[src/rtl/patch_reduce_scheduler.sv]
// Round-robin scheduler for a bank of patch reducers, in-order retire.
// Optional watchdog on the retiring lane: define PATCH_SCHED_TIMEOUT_EN.
module patch_reduce_scheduler #(
  parameter int N_LANE         = 4,
  parameter int PATCH_SIZE     = 6,
  parameter int ROW_SUM_SIZE   = 16,
  parameter int PATCH_SUM_SIZE = 24,
  parameter int TAG_SIZE       = 8,
  parameter int TIMEOUT_CYCLES = 1024
) (
  input  logic                             dram_clk,
  input  logic                             reset_n,
  input  logic [ROW_SUM_SIZE-1:0]          in_sum,
  input  logic                             in_valid,
  output logic                             in_ready,
  output logic [N_LANE-1:0]                red_init,
  output logic [ROW_SUM_SIZE-1:0]          red_partial_sum,
  output logic [N_LANE-1:0]                red_valid,
  input  logic [N_LANE-1:0]                red_sum_rdy,
  input  logic [N_LANE*PATCH_SUM_SIZE-1:0] red_sum,
  output logic [N_LANE-1:0]                red_ack,
  output logic [PATCH_SUM_SIZE-1:0]        out_sum,
  output logic [TAG_SIZE-1:0]              out_tag,
  output logic                             out_valid,
  input  logic                             out_ready,
  output logic                             busy,
  output logic                             err
);

  localparam int LW = (N_LANE > 1) ? $clog2(N_LANE) : 1;
  localparam int RW = (PATCH_SIZE > 1) ? $clog2(PATCH_SIZE) : 1;
  localparam logic [LW-1:0] LAST_LANE = LW'(N_LANE - 1);
  localparam logic [RW-1:0] LAST_ROW  = RW'(PATCH_SIZE - 1);

  typedef enum logic [2:0] {
    S_IDLE,
    S_ARM,
    S_FILL,
    S_FULL,
    S_REL
  } lane_st_t;

  lane_st_t                  r_st [N_LANE];
  logic [LW-1:0]             r_alloc_ptr;
  logic [LW-1:0]             r_ret_ptr;
  logic [RW-1:0]             r_row_cnt;
  logic [TAG_SIZE-1:0]       r_out_seq;
  logic [N_LANE-1:0]         r_init;
  logic [N_LANE-1:0]         r_ack;
  logic [PATCH_SUM_SIZE-1:0] r_out_sum;
  logic [TAG_SIZE-1:0]       r_out_tag;
  logic                      r_out_valid;

  logic                      w_arm_fill;
  logic                      w_not_idle;
  logic                      w_fill;
  logic                      w_accept;
  logic                      w_last;
  logic                      w_alloc;
  logic                      w_ret_full;
  logic                      w_retire;
  logic                      w_to_fire;
  logic [PATCH_SUM_SIZE-1:0] w_ret_sum;
  logic [LW-1:0]             w_alloc_nxt;
  logic [LW-1:0]             w_ret_nxt;

  always_comb begin
    w_arm_fill = 1'b0;
    w_not_idle = 1'b0;
    for (int i = 0; i < N_LANE; i++) begin
      if (r_st[i] == S_ARM || r_st[i] == S_FILL)
        w_arm_fill = 1'b1;
      if (r_st[i] != S_IDLE)
        w_not_idle = 1'b1;
    end
  end

  // Only one lane is ever in ARM/FILL, and it is always alloc_ptr.
  assign w_fill   = (r_st[r_alloc_ptr] == S_FILL);
  assign w_accept = in_valid && w_fill;
  assign w_last   = w_accept && (r_row_cnt == LAST_ROW);
  assign w_alloc  = (r_st[r_alloc_ptr] == S_IDLE)
                 && !w_arm_fill && in_valid;

  assign w_ret_full = (r_st[r_ret_ptr] == S_FULL);
  assign w_retire   = w_ret_full && red_sum_rdy[r_ret_ptr]
                   && (!r_out_valid || out_ready);
  assign w_ret_sum  =
    red_sum[int'(r_ret_ptr)*PATCH_SUM_SIZE +: PATCH_SUM_SIZE];

  assign w_alloc_nxt = (r_alloc_ptr == LAST_LANE) ? '0
                     : r_alloc_ptr + 1'b1;
  assign w_ret_nxt   = (r_ret_ptr == LAST_LANE) ? '0
                     : r_ret_ptr + 1'b1;

  always_comb begin
    red_valid = '0;
    if (w_accept)
      red_valid[r_alloc_ptr] = 1'b1;
  end

`ifdef PATCH_SCHED_TIMEOUT_EN
  localparam int TW = $clog2(TIMEOUT_CYCLES + 1);
  localparam logic [TW-1:0] TO_LAST = TW'(TIMEOUT_CYCLES - 1);

  logic [TW-1:0] r_to_cnt;
  logic          r_err;
  logic          w_stall;

  assign w_stall   = w_ret_full && !red_sum_rdy[r_ret_ptr];
  assign w_to_fire = w_stall && (r_to_cnt == TO_LAST);

  always_ff @(posedge dram_clk or negedge reset_n) begin
    if (!reset_n) begin
      r_to_cnt <= '0;
      r_err    <= 1'b0;
    end else begin
      if (!w_stall || w_to_fire)
        r_to_cnt <= '0;
      else
        r_to_cnt <= r_to_cnt + 1'b1;
      if (w_to_fire)
        r_err <= 1'b1;
    end
  end

  assign err = r_err;
`else
  assign w_to_fire = 1'b0;
  assign err       = 1'b0;
`endif

  always_ff @(posedge dram_clk or negedge reset_n) begin
    if (!reset_n) begin
      for (int i = 0; i < N_LANE; i++)
        r_st[i] <= S_IDLE;
      r_alloc_ptr <= '0;
      r_ret_ptr   <= '0;
      r_row_cnt   <= '0;
      r_out_seq   <= '0;
      r_init      <= '0;
      r_ack       <= '0;
      r_out_sum   <= '0;
      r_out_tag   <= '0;
      r_out_valid <= 1'b0;
    end else begin
      r_init <= '0;
      r_ack  <= '0;
      for (int i = 0; i < N_LANE; i++) begin
        case (r_st[i])
          S_ARM:   r_st[i] <= S_FILL;
          S_REL:   r_st[i] <= S_IDLE;
          default: r_st[i] <= r_st[i];
        endcase
      end
      if (w_alloc) begin
        r_st[r_alloc_ptr]   <= S_ARM;
        r_init[r_alloc_ptr] <= 1'b1;
        r_row_cnt           <= '0;
      end
      if (w_accept)
        r_row_cnt <= w_last ? '0 : r_row_cnt + 1'b1;
      if (w_last) begin
        r_st[r_alloc_ptr] <= S_FULL;
        r_alloc_ptr       <= w_alloc_nxt;
      end
      // A watchdog release consumes the tag but never reaches the output.
      if (w_retire || w_to_fire) begin
        r_st[r_ret_ptr]  <= S_REL;
        r_ack[r_ret_ptr] <= 1'b1;
        r_out_seq        <= r_out_seq + 1'b1;
        r_ret_ptr        <= w_ret_nxt;
      end
      if (w_retire) begin
        r_out_sum   <= w_ret_sum;
        r_out_tag   <= r_out_seq;
        r_out_valid <= 1'b1;
      end else if (out_ready) begin
        r_out_valid <= 1'b0;
      end
    end
  end

  assign in_ready        = w_fill;
  assign red_partial_sum = in_sum;
  assign red_init        = r_init;
  assign red_ack         = r_ack;
  assign out_sum         = r_out_sum;
  assign out_tag         = r_out_tag;
  assign out_valid       = r_out_valid;
  assign busy            = w_not_idle || r_out_valid;

endmodule

[config.mk]
export PLATFORM = asap7
export DESIGN_NAME = patch_reduce_scheduler
export DESIGN_NICKNAME = d
export VERILOG_FILES = /design/src/rtl/patch_reduce_scheduler.sv
export SDC_FILE = /design/constraint.sdc
export NUM_CORES = 1
export LEC_CHECK = 0
export BUFFER_PORTS_ARGS = -buffer_cell BUFx2_ASAP7_75t_R
export CORE_MARGIN = 2
export CORE_UTILIZATION = 35
export CORNER = WC
export CTS_CLUSTER_DIAMETER = 20
export CTS_CLUSTER_SIZE = 24
export DETAILED_ROUTE_END_ITERATION = 7
export MAX_ROUTING_LAYER = M5
export SLEW_MARGIN = 20
export SYNTH_ARGS = -nofsm -noshare
export SYNTH_HDL_FRONTEND = slang
export SYNTH_SLANG_ARGS = --single-unit
[constraint.sdc]
# times in ps, capacitances in fF
create_clock -name dram_clk -period 510 [get_ports dram_clk]
set_input_delay 102 -clock dram_clk [delete_from_list [all_inputs] [get_ports dram_clk]]
set_output_delay 102 -clock dram_clk [all_outputs]
set_load 5 [all_outputs]
## After elaboration in Yosys (flattened, before gate mapping)

Index checks and enable logic that the tools add are counted.

- Add/subtract/negate cells: 4
- Multiply operators: 1
- Order comparisons: 8
- Eq/ne operators: 17
- Shift operators: 1
- Multiplexer cells: 41
- Bitwise gates (word level): 11
- Reduce and logical (&&, ||, !) cells: 25

Operators by type and width:

| kind | number |
|---|---|
| $shiftx 96x8->24 | 1 |
| $mux 12 | 3 |
| $mux 3 | 9 |
| $pmux 3 s2 | 4 |
| $eq 3x2->1 const B | 6 |
| $and 8x8->8 | 2 |
| $not 8->8 | 2 |
| $eq 3x3->1 const B | 5 |
| $mux 1 | 13 |
| $bmux 3 s2 | 2 |
| $demux 3 s2 | 2 |
| $eq 3x1->1 const B | 4 |
| $mux 4 | 3 |
| $reduce_bool 3->1 | 4 |
| $logic_and 1x1->1 | 10 |
| $add 8x1->8 const B | 1 |
| $or 4x4->4 | 2 |
| $or 8x8->8 | 1 |
| $ge 3x3->1 const B | 2 |
| $logic_or 1x1->1 | 6 |
| $lt 2x3->1 const B | 2 |
| $lt 3x1->1 const B | 2 |
| $not 2->3 | 2 |
| $add 2x1->2 const B | 2 |
| 12 further kinds | 18 |

- Register bits: 68
- Input bits: 120
- Output and inout port bits: 64
- Logic and storage cells: 121

## Logic depth before layout (Yosys ltp)

Gate-level depths: netlist of the first run.

- Depth in word-level cells: 14
- Mapped depth: 9

## Worst setup path after synthesis of the first run

OpenSTA, ideal clock, no wires.

- Kind: register to register
- Start: register r_alloc_ptr[1]
- End: register r_alloc_ptr[1]
- Setup time: 37.3 ps
- Data arrival time: 422.1 ps
- Data required time: 472.7 ps
- Path slack: 50.6 ps
- Stages on the path, launching flop included: 9
- Cell sequence: DFFASRHQNx1 -> BUFx3 -> INVx1 -> AO32x1 -> AO32x1 -> BUFx3 -> AND3x2 -> AND2x2 -> XNOR2x1

- Word-level cells in the longest chain between the ends: 7

RTL lines:

| element | line | RTL |
|---|---|---|
| start, declared | 44 | `logic [LW-1:0] r_alloc_ptr;` |
| start signal, assigned | 165 | `r_alloc_ptr <= w_alloc_nxt;` |
| $not 2->3 (implied by the code) | 79 | `assign w_fill = (r_st[r_alloc_ptr] == S_FILL);` |
| $bmux 3 s2 | 79 |  |
| $mux 3 (implied by the code) (2 in a row) | 79 |  |
| $eq 3x2->1 | 79 |  |
| $logic_and 1x1->1 | 80 | `assign w_accept = in_valid && w_fill;` |
| $logic_and 1x1->1 | 81 | `assign w_last = w_accept && (r_row_cnt == LAST_ROW);` |

Parallel ways exist; a longest one is shown, timed or not. The select of a mux whose other input is x is not followed.
A chain may end at the register's enable or synchronous reset.

## Worst setup path in the final report of the first run

- Start: register r_alloc_ptr[1]
- End: output red_valid[0]

- Word-level cells in the longest chain between the ends: 7

RTL lines:

| element | line | RTL |
|---|---|---|
| $not 2->3 (implied by the code) | 79 |  |
| $bmux 3 s2 | 79 |  |
| $mux 3 (implied by the code) (2 in a row) | 79 |  |
| $eq 3x2->1 | 79 |  |
| $logic_and 1x1->1 | 80 |  |
| $mux 4 (*) | 98 | `if (w_accept)` |
| end, declared | 18 | `output logic [N_LANE-1:0] red_valid,` |

Mark *: on every way between the ends. The rest lies on a longest branch, timed or not. The select of a mux whose other input is x is not followed.

==> reports/metrics.json, run 1 <==
{
  "clkLatencyLatePin_ps": 90,
  "antenna_cells": 0,
  "clk_transition_reported_paths_ps": 32,
  "crit_arrival_ps": 447,
  "final_max_slew_viol_count": 0,
  "routedWlPerCell_um": 2.07,
  "final_layout_size_suffix_gt1_share_pct": 51.9,
  "cts_max_path_buffers": 2,
  "final_period_minus_worst_setup_slack_ps": 549,
  "slew-limit-headroom_pct": 40.0,
  "ant_nets": 0,
  "post-route-drc-count": 0,
  "status": "finished with violations",
  "placement.io_buffers": 150,
  "cts-htree-levels": 3,
  "ys.warnings.count": 1,
  "grt_pass1_wl_mm": 2.52,
  "viasPerCell": 6.12,
  "synth_area_leaders": "DFFASRHQNx1 (41%), AO21x1 (11%), AND2x2 (9.8%)",
  "synth.top_cell.area_share_pct": 41.2,
  "pin_count": 184,
  "pre_antenna_drt_iters": 4,
  "rsz0062_at_grt": "true",
  "worst_hold_path_type": "in -> async",
  "yosys.cell_types.count": 34,
  "power_w": 0.000745,
  "initial_utilization_pct": 36.3,
  "design.die.area_um2": 302,
  "seq_area_frac_synth_pct": 41.2,
  "number_of_placement_rows": 48,
  "wl_m2_um": 586,
  "largest_clock_skew_in_the_final_design_ps": 5.41,
  "cts-root-buf": "BUFx4",
  "drv.max_cap_violation_count": 0,
  "tightest_slew_ps": 192,
  "grt_use_total_pct": 8.62,
  "timing.fmax_ghz": 1.82,
  "report.final.setup_viol": 5,
  "core_footprint_um2": 172,
  "finalWeightedCongestion": 0.622,
  "cp.required_ps": 408,
  "fill_cell_count": 950,
  "dieWidth_um": 17.4,
  "grt_max_degree": 52,
  "setup_slack_ps": -39.1,
  "cts_tree": "done",
  "post_synth_inst_count": 488,
  "detailroute.wirelength.m3_um": 701,
  "synth.ff_latch_count": 68,
  "timing.final.hold_violations": 0,
  "global_route.overflow_total": 0,
  "detailedRoute.firstIterationViolations": 122,
  "criticalPathCategory": "reg -> out",
  "worst-path-max-fanout": 5,
  "synth_area_per_cell_um2": 0.128,
  "die-height_um": 17.4,
  "violations_in_the_final_reports": "setup timing",
  "vdd_drop_max_mv": 2.20,
  "combined_area_of_the_multi_input_logic_cells_um2": 29.7,
  "num-nets-final": 827,
  "dr_wl_m4_um": 293,
  "detailed_place_hpwl_mm": 1.30,
  "period_share_pct": 108,
  "syn2layout_area_growth_pct": 30.0,
  "via_count_of_the_routed_design": 4941,
  "synth.cell_area_um2": 62.5,
  "crit_path_start_kind": "flop",
  "finalSetupTns_ps": -159,
  "vias_in_the_first_global_route": 4801,
  "power_leakage_nw": 913,
  "critPathCaptureType": "primary output",
  "cts_buffers": 9,
  "drt_wl_total_mm": 1.67,
  "sequential_cell_area_um2": 25.8,
  "power_per_cell_area_mw_per_mm2": 9160,
  "synth_area_leader_cell": "DFFASRHQNx1",
  "holdBufCountCts": 0,
  "clkSinkCount": 68
}
==> power by group <==
group / switching, W / leakage [nW] / total [W] / internal, W
clock: 0.0000410 / 27.7 / 0.0000848 / 0.0000438
sequential: 0.0000306 / 155 / 0.000211 / 0.000181
combinational: 0.000226 / 730 / 0.000448 / 0.000221
==> Yosys cell counts (all sizes together) <==
library cell	count
AOI21	7
AO221	1
AO21	81
OR2	26
AND3	4
OR4	3
DFFASRHQN	68
AO32	5
TIEHI	1
TIELO	1
AND5	5
BUF	52
AND4	1
NAND2	17
OR5	3
AND2	72
OR3	4
OAI21	8
OA21	15
XNOR2	9
INV	68
OA211	27
AO222	1
NOR2	5
XOR2	4
==> worst paths after layout <==
| path | startpoint | endpoint | slack, ps | cells after the start |
|---|---|---|---|---|
| max reg2reg | r_st[7]$_DFF_PN0_ | out_sum[8]$_DFFE_PN0P_ | 13 | 8 |
| min reg2reg | out_sum[17]$_DFFE_PN0P_ | out_sum[17]$_DFFE_PN0P_ | 103 | 2 |
| max in group asynchronous | reset_n | r_st[5]$_DFF_PN0_ | 331 | 2 |
| max | r_alloc_ptr[1]$_DFFE_PN0P_ | red_valid[0] | -39 | 6 |
| min in group dram_clk | out_ready | out_valid$_DFFE_PN0P_ | 70 | 3 |
| min | reset_n | out_sum[13]$_DFFE_PN0P_ | 35 | 1 |
==> critical path, stage by stage, from the launching register on <==
cell and delay (ps):
DFFASRHQNx1 100, BUFx3 43, AND2x2 34, AO32x1 46, AO32x1 61, AND2x2 42
BUFx6f 29
==> cell type report <==
cell class	count	share of cell area, %
Clock inverter	1	0.0897
Inverter	68	3.71
Sequential cell	68	31.7
Timing Repair Buffer	193	18.9
Clock buffer	14	1.96
Tap cell	96	3.44
Multi-Input combinational cell	298	36.5
Tie cell	69	3.71
==> cells in the final DEF (no fill, tap or decap), types with 4 or more instances in the layout <==
cell	count
TIEHIx1	68
OA211x2	27
AND2x2	70
OA21x2	15
OAI21x1	8
DFFASRHQNx1	68
BUFx6f	11
INVx1	65
NOR2x1	5
XNOR2x2	5
BUFx2	168
NAND2x1	17
AO32x1	5
BUFx3	13
XOR2x2	4
BUFx4	9
AOI21x1	7
AO21x1	78
XNOR2x1	4
OR2x2	26
==> registers in the layout, indices dropped and copies added, names as in the netlist, 3 cells and up <==
name       flops
r_row_cnt      3
out_tag        8
r_out_seq      8
red_init       4
out_sum       24
red_ack        4
r_st          12
==> metrics by stage <==
| stage | hold slack, ps | utilization, % | instances | area [um^2] | worst slack, ps |
|---|---|---|---|---|---|
| after floorplan | 73.8 | - | 555 | 65.4 | 50.6 |
| after global placement | 103 | 44.3 | 764 | 76.3 | 24.5 |
| after detailed placement | 102 | 44.3 | 764 | 76.3 | 24.0 |
| after CTS | 35.0 | 46.3 | 798 | 79.7 | -35.4 |
| after global routing | 34.8 | 47.2 | 807 | 81.3 | -55.1 |
| final | 35.0 | 47.2 | 807 | 81.3 | -39.1 |
==> logic make-up (layout without fill, tap and decap cells) <==
group | after synthesis | in the layout | share of synthesized area, %
buf+inv | 120 | 276 | 11.5
simple gates | 140 | 140 | 20.6
xor+xnor | 13 | 13 | 3.43
flops | 68 | 68 | 41.2
compound gates | 145 | 145 | 23.1
other cells | 2 | 69 | 0.140
==> layer usage <==
layer | part of all wire, % | up-vias | GRT usage, %
M1 | - | 1934 | -
M3 | 42 | 324 | 11.4
M7 | 0 | - | -
M6 | 0 | 0 | -
M2 | 35 | 2593 | 12.7
M5 | 5.4 | 0 | 2.84
M4 | 18 | 90 | 6.03
==> repair_timing <==
item	CTS	global route
setup buffers	19	7
pin swaps	8	5
setup endpoints to repair	6	46
hold endpoints to repair	0	0
resized for setup	16	22
gates cloned	0	1
Power figures use the tool's default switching activity.
==> run 2: changes to the inputs <==
Clock period 510 ps to 680 ps, I/O delays scaled along.
==> reports/metrics.json, run 2 (same netlist as run 1, synthesis figures left out) <==
{
  "clkSinkCount": {"value": 68, "change": "unchanged"},
  "cts_resized": {"value": 0, "change": "-16"},
  "worst-path-max-fanout": {"value": 10, "change": "+5"},
  "antenna_cells": {"value": 0, "change": "unchanged"},
  "final_layout_size_suffix_gt1_share": {"value": 49.5, "unit": "%", "change": "-2.4 points"},
  "grt_max_degree": {"value": 52, "change": "unchanged"},
  "detailed_place_hpwl": {"value": 1.28, "unit": "mm", "change": "-1.4%"},
  "num-nets-final": {"value": 797, "change": "-3.6%"},
  "finalCoreUtilization": {"value": 45.4, "unit": "%", "change": "-1.8 points"},
  "buffers_inverters_on_critical_path": {"value": 1, "change": "-1"},
  "holdBufCountCts": {"value": 0, "change": "unchanged"},
  "layout_commonest_cell": "BUFx2",
  "initial_utilization": {"value": 36.3, "unit": "%", "change": "unchanged"},
  "cp_top_family": "compound AO/OA/AOI/OAI gates",
  "cts_buffers": {"value": 9, "change": "unchanged"},
  "period_share_pct": 93.5,
  "path_common_cell": "AND2x2",
  "dr_wl_m4": {"value": 274, "unit": "um", "change": "-6.5%"},
  "pin_count": {"value": 184, "change": "unchanged"},
  "core_footprint": {"value": 172, "unit": "um^2", "change": "unchanged"},
  "grt_use_m4": {"value": 5.64, "unit": "%", "change": "-0.39 points"},
  "globalRoute.busiestLayer": "M2",
  "drt_wl_total": {"value": 1.60, "unit": "mm", "change": "-4.4%"},
  "critical_path.cell_chain": "AND2x2 > OA211x2 > AO32x1 > AND2x2 > BUFx2",
  "grt_pass1_wl": {"value": 2.42, "unit": "mm", "change": "-3.9%"},
  "grt_use_total": {"value": 8.25, "unit": "%", "change": "-0.38 points"},
  "timing.reg2reg.setup_slack": {"value": 139, "unit": "ps", "change": "+126 ps"},
  "vias_in_the_first_global_route": {"value": 4590, "change": "-4.4%"},
  "die-height": {"value": 17.4, "unit": "um", "change": "unchanged"},
  "tightest_slew": {"value": 223, "unit": "ps", "change": "+30.8 ps"},
  "vdd_drop_max": {"value": 1.45, "unit": "mV", "change": "-34%"},
  "cts-root-buf": "BUFx4",
  "fill_cell_count": {"value": 938, "change": "-1.3%"},
  "flip_flop_count_of_the_largest_register_all_copies_and_words_added": {"value": 24, "change": "unchanged"},
  "largest_clock_skew_in_the_final_design": {"value": 5.73, "unit": "ps", "change": "+0.324 ps"},
  "clk_transition_reported_paths": {"value": 31, "unit": "ps", "change": "about the same"},
  "wl_m2": {"value": 577, "unit": "um", "change": "-1.5%"},
  "dieWidth": {"value": 17.4, "unit": "um", "change": "unchanged"},
  "timing.fmax_ghz": 1.57,
  "post_cts.repair.setup_buffers": {"value": 0, "change": "-19"},
  "cts_tree": "done",
  "cp.required": {"value": 544, "unit": "ps", "change": "+136 ps"},
  "cts_max_path_buffers": {"value": 2, "change": "unchanged"},
  "groute.layer.m2.usage": {"value": 12.6, "unit": "%", "change": "-0.14 points"},
  "pre_antenna_drt_iters": {"value": 4, "change": "unchanged"},
  "report.final.setup_viol": {"value": 0, "change": "-5"},
  "dp_cells": {"value": 758, "change": "-0.79%"},
  "slew-limit-headroom": {"value": 30.3, "unit": "%", "change": "-9.6 points"},
  "power_per_cell_area": {"value": 6940, "unit": "mW/mm^2", "change": "-24%"},
  "layout.cells.most_common_list": "BUFx2 (156), AO21x1 (78), AND2x2 (70), DFFASRHQNx1 (68), TIEHIx1 (68)",
  "reg2regPathDepth": {"value": 7, "change": "-1"},
  "r2r_end": "out_sum[14]$_DFFE_PN0P_",
  "placement.io_buffers": {"value": 150, "change": "unchanged"},
  "design.die.area": {"value": 302, "unit": "um^2", "change": "unchanged"},
  "worst_hold_path_type": "in -> async",
  "finalWeightedCongestion": {"value": 0.608, "change": "-2.3%"},
  "detailedRoute.firstIterationViolations": {"value": 129, "change": "+5.7%"},
  "final_max_slew_viol_count": {"value": 0, "change": "unchanged"},
  "rsz0062_at_grt": "false",
  "via_count_of_the_routed_design": {"value": 4754, "change": "-3.8%"},
  "globalRoutem3Util": {"value": 11.2, "unit": "%", "change": "-0.27 points"},
  "finalSetupTns": {"value": 0, "unit": "ps", "change": "+159 ps"},
  "r2r_start": "r_st[2]$_DFF_PN0_",
  "detailroute.wirelength.m3": {"value": 674, "unit": "um", "change": "-3.9%"},
  "critPathCaptureType": "primary output",
  "cts-htree-levels": {"value": 3, "change": "unchanged"},
  "viasPerCell": {"value": 6.12, "change": "about the same"},
  "number_of_placement_rows": {"value": 48, "change": "unchanged"},
  "stdcell_count": {"value": 777, "change": "-3.7%"},
  "criticalPathCategory": "reg -> out",
  "max_stage_delay": {"value": 131, "unit": "ps", "change": "+31 ps"},
  "timing.final.hold_violations": {"value": 0, "change": "unchanged"},
  "routedWlPerCell": {"value": 2.06, "unit": "um", "change": "-0.74%"},
  "post-route-drc-count": {"value": 0, "change": "unchanged"},
  "power_leakage": {"value": 825, "unit": "nW", "change": "-9.6%"},
  "clkLatencyLatePin": {"value": 90, "unit": "ps", "change": "about the same"},
  "cp_max_delay_cell": "DFFASRHQNx1",
  "global_route.overflow_total": {"value": 0, "change": "unchanged"},
  "ant_nets": {"value": 0, "change": "unchanged"},
  "syn2layout_area_growth_pct": 25.1,
  "final_period_minus_worst_setup_slack_ps": 636,
  "crit_arrival": {"value": 500, "unit": "ps", "change": "+53 ps"},
  "drv.max_cap_violation_count": {"value": 0, "change": "unchanged"},
  "status": "finished, final reports clean",
  "crit_path_start_kind": "flop"
}
## run 2: cell types whose count changed in the layout (fill, tap and decap cells not counted), sizes merged
cell,delta
BUF,-29
INV,-1
## run 2: final cells by class
type	count	area, um^2	share of cell area, %
Sequential cell	68	25.8	33.0
Tie cell	69	3.02	3.86
Clock buffer	15	1.82	2.33
Tap cell	96	2.80	3.58
Timing Repair Buffer	163	12.3	15.7
Multi-Input combinational cell	298	29.5	37.7
Inverter	68	3.02	3.86
## run 2: worst max-delay path by stage
stage                                from                 endpoint  slack (ps)  cells after the start
3_3_place_gp               red_sum_rdy[3]  out_sum[17]$_DFFE_PN0P_         120                      8
3_5_place_dp   r_alloc_ptr[1]$_DFFE_PN0P_             red_valid[0]         115                      5
2_1_floorplan  r_alloc_ptr[1]$_DFFE_PN0P_             red_valid[0]         201                      6
5_1_grt        r_alloc_ptr[0]$_DFFE_PN0P_             red_valid[0]          24                      5
4_1_cts        r_alloc_ptr[1]$_DFFE_PN0P_             red_valid[0]          12                      5
6_report       r_alloc_ptr[0]$_DFFE_PN0P_             red_valid[0]          44                      5
## run 2: power breakdown
part	switching (W)	internal, W
Sequential	0.0000285	0.000135
Clock	0.0000304	0.0000381
Combinational	0.000158	0.000151
## run 2: layer usage
metal	up-vias	share of wire [%]
M2	2472	36
M4	99	17
M3	307	42
M7	-	0
M5	0	4.4
M1	1876	-
M6	0	0
## run 2: stage by stage
stage / setup WS [ps] / hold slack, ps / power (W) / area, um^2
2_1_floorplan: 201 / 100 / 0.000423 / 65.4
3_3_place_gp: 120 / 103 / 0.000467 / 75.5
3_5_place_dp: 115 / 102 / 0.000474 / 75.8
4_1_cts: 11.8 / 82.8 / 0.000542 / 77.6
5_1_grt: 23.9 / 78.2 / 0.000567 / 78.2
6_report: 44.1 / 78.7 / 0.000543 / 78.2
==> run 3: changes to the inputs <==
Settings changed: CELL_PAD_IN_SITES_DETAIL_PLACEMENT from default to 1, CELL_PAD_IN_SITES_GLOBAL_PLACEMENT from default to 1, PLACE_DENSITY_LB_ADDON from default to 0.1.
==> reports/metrics.json, run 3 (same netlist as run 1, synthesis figures left out) <==
{
  "crit_arrival": {"value": 502, "unit": "ps", "change": "+2 ps"},
  "final_max_slew_viol_count": {"value": 0, "change": "unchanged"},
  "combined_area_of_the_multi_input_logic_cells": {"value": 29.5, "unit": "um^2", "change": "unchanged"},
  "drt_wl_total": {"value": 1.67, "unit": "mm", "change": "+4.3%"},
  "dp_cells": {"value": 756, "change": "-0.26%"},
  "core_footprint": {"value": 172, "unit": "um^2", "change": "unchanged"},
  "dieWidth": {"value": 17.4, "unit": "um", "change": "unchanged"},
  "criticalPathCategory": "reg -> out",
  "grt_max_degree": {"value": 52, "change": "unchanged"},
  "crit_path_start_kind": "flop",
  "post-route-drc-count": {"value": 0, "change": "unchanged"},
  "layout_commonest_cell": "BUFx2",
  "cts_resized": {"value": 0, "change": "unchanged"},
  "sequential_cell_area": {"value": 25.8, "unit": "um^2", "change": "unchanged"},
  "design.die.area": {"value": 302, "unit": "um^2", "change": "unchanged"},
  "vdd_drop_max": {"value": 1.49, "unit": "mV", "change": "+2.6%"},
  "power_per_cell_area": {"value": 6930, "unit": "mW/mm^2", "change": "about the same"},
  "cts_tree": "done",
  "setup_crit_start": "r_alloc_ptr[0]$_DFFE_PN0P_",
  "placement.io_buffers": {"value": 150, "change": "unchanged"},
  "finalWeightedCongestion": {"value": 0.598, "change": "-1.7%"},
  "vias_in_the_first_global_route": {"value": 4799, "change": "+4.6%"},
  "final_period_minus_worst_setup_slack": {"value": 638, "unit": "ps", "change": "+1.74 ps"},
  "num-nets-final": {"value": 795, "change": "-0.25%"},
  "cp_top_family": "compound AO/OA/AOI/OAI gates",
  "timing.final.hold_violations": {"value": 0, "change": "unchanged"},
  "die-height": {"value": 17.4, "unit": "um", "change": "unchanged"},
  "detailedRoute.firstIterationViolations": {"value": 90, "change": "-30%"},
  "routedWlPerCell": {"value": 2.15, "unit": "um", "change": "+4.4%"},
  "wl_m2": {"value": 567, "unit": "um", "change": "-1.7%"},
  "power_leakage": {"value": 824, "unit": "nW", "change": "-0.16%"},
  "grt_use_total": {"value": 8.66, "unit": "%", "change": "+0.42 points"},
  "buffers_inverters_on_critical_path": {"value": 1, "change": "unchanged"},
  "cp.required": {"value": 544, "unit": "ps", "change": "about the same"},
  "fill_cell_count": {"value": 1206, "change": "+29%"},
  "cts-htree-levels": {"value": 3, "change": "unchanged"},
  "cts-root-buf": "BUFx4",
  "status": "finished, final reports clean",
  "timing.hold.ws": {"value": 75.7, "unit": "ps", "change": "-2.97 ps"},
  "pin_count": {"value": 184, "change": "unchanged"},
  "via_count_of_the_routed_design": {"value": 4822, "change": "+1.4%"},
  "dr_wl_m4": {"value": 256, "unit": "um", "change": "-6.6%"},
  "antenna_cells": {"value": 0, "change": "unchanged"},
  "critical_path.cell_chain": "AND2x2 > OA211x2 > AO32x1 > AND2x2 > BUFx2",
  "timing.fmax": {"value": 1.57, "unit": "GHz", "change": "-0.27%"},
  "stdcell_count": {"value": 776, "change": "-0.13%"},
  "viasPerCell": {"value": 6.21, "change": "+1.6%"},
  "cts_buffers": {"value": 9, "change": "unchanged"},
  "detailed_place_hpwl": {"value": 1.33, "unit": "mm", "change": "+3.5%"},
  "path_common_cell": "AND2x2",
  "max_stage_delay": {"value": 131, "unit": "ps", "change": "about the same"},
  "cts_max_path_buffers": {"value": 2, "change": "unchanged"},
  "syn2layout_area_growth_pct": 24.9,
  "r2r_start": "r_st[3]$_DFF_PN0_",
  "clkSinkCount": {"value": 68, "change": "unchanged"},
  "detailroute.wirelength.m3": {"value": 683, "unit": "um", "change": "+1.3%"},
  "grt_pass1_wl": {"value": 2.53, "unit": "mm", "change": "+4.5%"},
  "cp_max_delay_cell": "DFFASRHQNx1",
  "largest_clock_skew_in_the_final_design": {"value": 5.42, "unit": "ps", "change": "-0.312 ps"},
  "ant_nets": {"value": 0, "change": "unchanged"},
  "clk_transition_reported_paths": {"value": 33, "unit": "ps", "change": "+2 ps"},
  "initial_utilization": {"value": 36.3, "unit": "%", "change": "unchanged"},
  "holdBufCountCts": {"value": 0, "change": "unchanged"},
  "tightest_slew": {"value": 218, "unit": "ps", "change": "-4.91 ps"},
  "global_route.overflow_total": {"value": 0, "change": "unchanged"},
  "drv.max_cap_violation_count": {"value": 0, "change": "unchanged"},
  "pre_antenna_drt_iters": {"value": 4, "change": "unchanged"},
  "worst_hold_path_type": "in -> async",
  "flip_flop_count_of_the_largest_register_all_copies_and_words_added": {"value": 24, "change": "unchanged"},
  "power": {"value": 0.000541, "unit": "W", "change": "-0.24%"},
  "rsz0062_at_grt": "false",
  "post_cts.repair.setup_buffers": {"value": 0, "change": "unchanged"},
  "layout.cells.most_common_list": "BUFx2 (156), AO21x1 (78), AND2x2 (70), DFFASRHQNx1 (68), TIEHIx1 (68)",
  "highest-signal-layer": "M5",
  "finalSetupTns": {"value": 0, "unit": "ps", "change": "unchanged"},
  "final_layout_size_suffix_gt1_share": {"value": 49.4, "unit": "%", "change": "-0.074 points"},
  "finalCoreUtilization": {"value": 45.4, "unit": "%", "change": "-0.076 points"},
  "clkLatencyLatePin": {"value": 90, "unit": "ps", "change": "about the same"},
  "critPathCaptureType": "primary output",
  "slew-limit-headroom": {"value": 31.9, "unit": "%", "change": "+1.5 points"},
  "report.final.setup_viol": {"value": 0, "change": "unchanged"},
  "worst-path-max-fanout": {"value": 10, "change": "unchanged"},
  "period_share": {"value": 93.8, "unit": "%", "change": "+0.26 points"},
  "number_of_placement_rows": {"value": 48, "change": "unchanged"}
}
## run 3: stage by stage
stage	cell area, um^2	worst slack, ps
6_report	78.1	42.3
5_1_grt	78.1	22.5
4_1_cts	77.4	9.73
3_5_place_dp	75.6	116
3_3_place_gp	75.6	124
2_1_floorplan	65.4	201
## run 3: final timing paths
check	to	slack, ps	cells after the start
max	red_valid[0]	42	5
min	out_tag[1]$_DFFE_PN0P_	76	1
max reg2reg	r_out_seq[6]$_DFFE_PN0P_	147	6
min reg2reg	out_tag[7]$_DFFE_PN0P_	98	2
max in group asynchronous	r_st[3]$_DFF_PN0_	434	2
min in group dram_clk	out_valid$_DFFE_PN0P_	96	3
## run 3: final cells by class
type / count / area share [%]
tie cells: 69 / 3.87
clock inverters: 2 / 0.205
multi-input cells: 298 / 37.7
repair buffers: 161 / 15.6
clock buffers: 14 / 2.15
well taps: 96 / 3.59
flip-flops and latches: 68 / 33.0
inverters: 68 / 3.87
## run 3: power by group
group | leakage (nW) | internal (W) | switching (W) | total (W)
logic | 637 | 0.000150 | 0.000157 | 0.000308
registers | 155 | 0.000135 | 0.0000298 | 0.000165
clock network | 31.9 | 0.0000363 | 0.0000323 | 0.0000686
## run 3: per-layer routing
metal	vias up	global-route usage [%]
M1	1870	-
M2	2556	12.1
M3	272	11.5
M4	124	5.44
M5	0	4.29
M6	0	-
M7	-	-
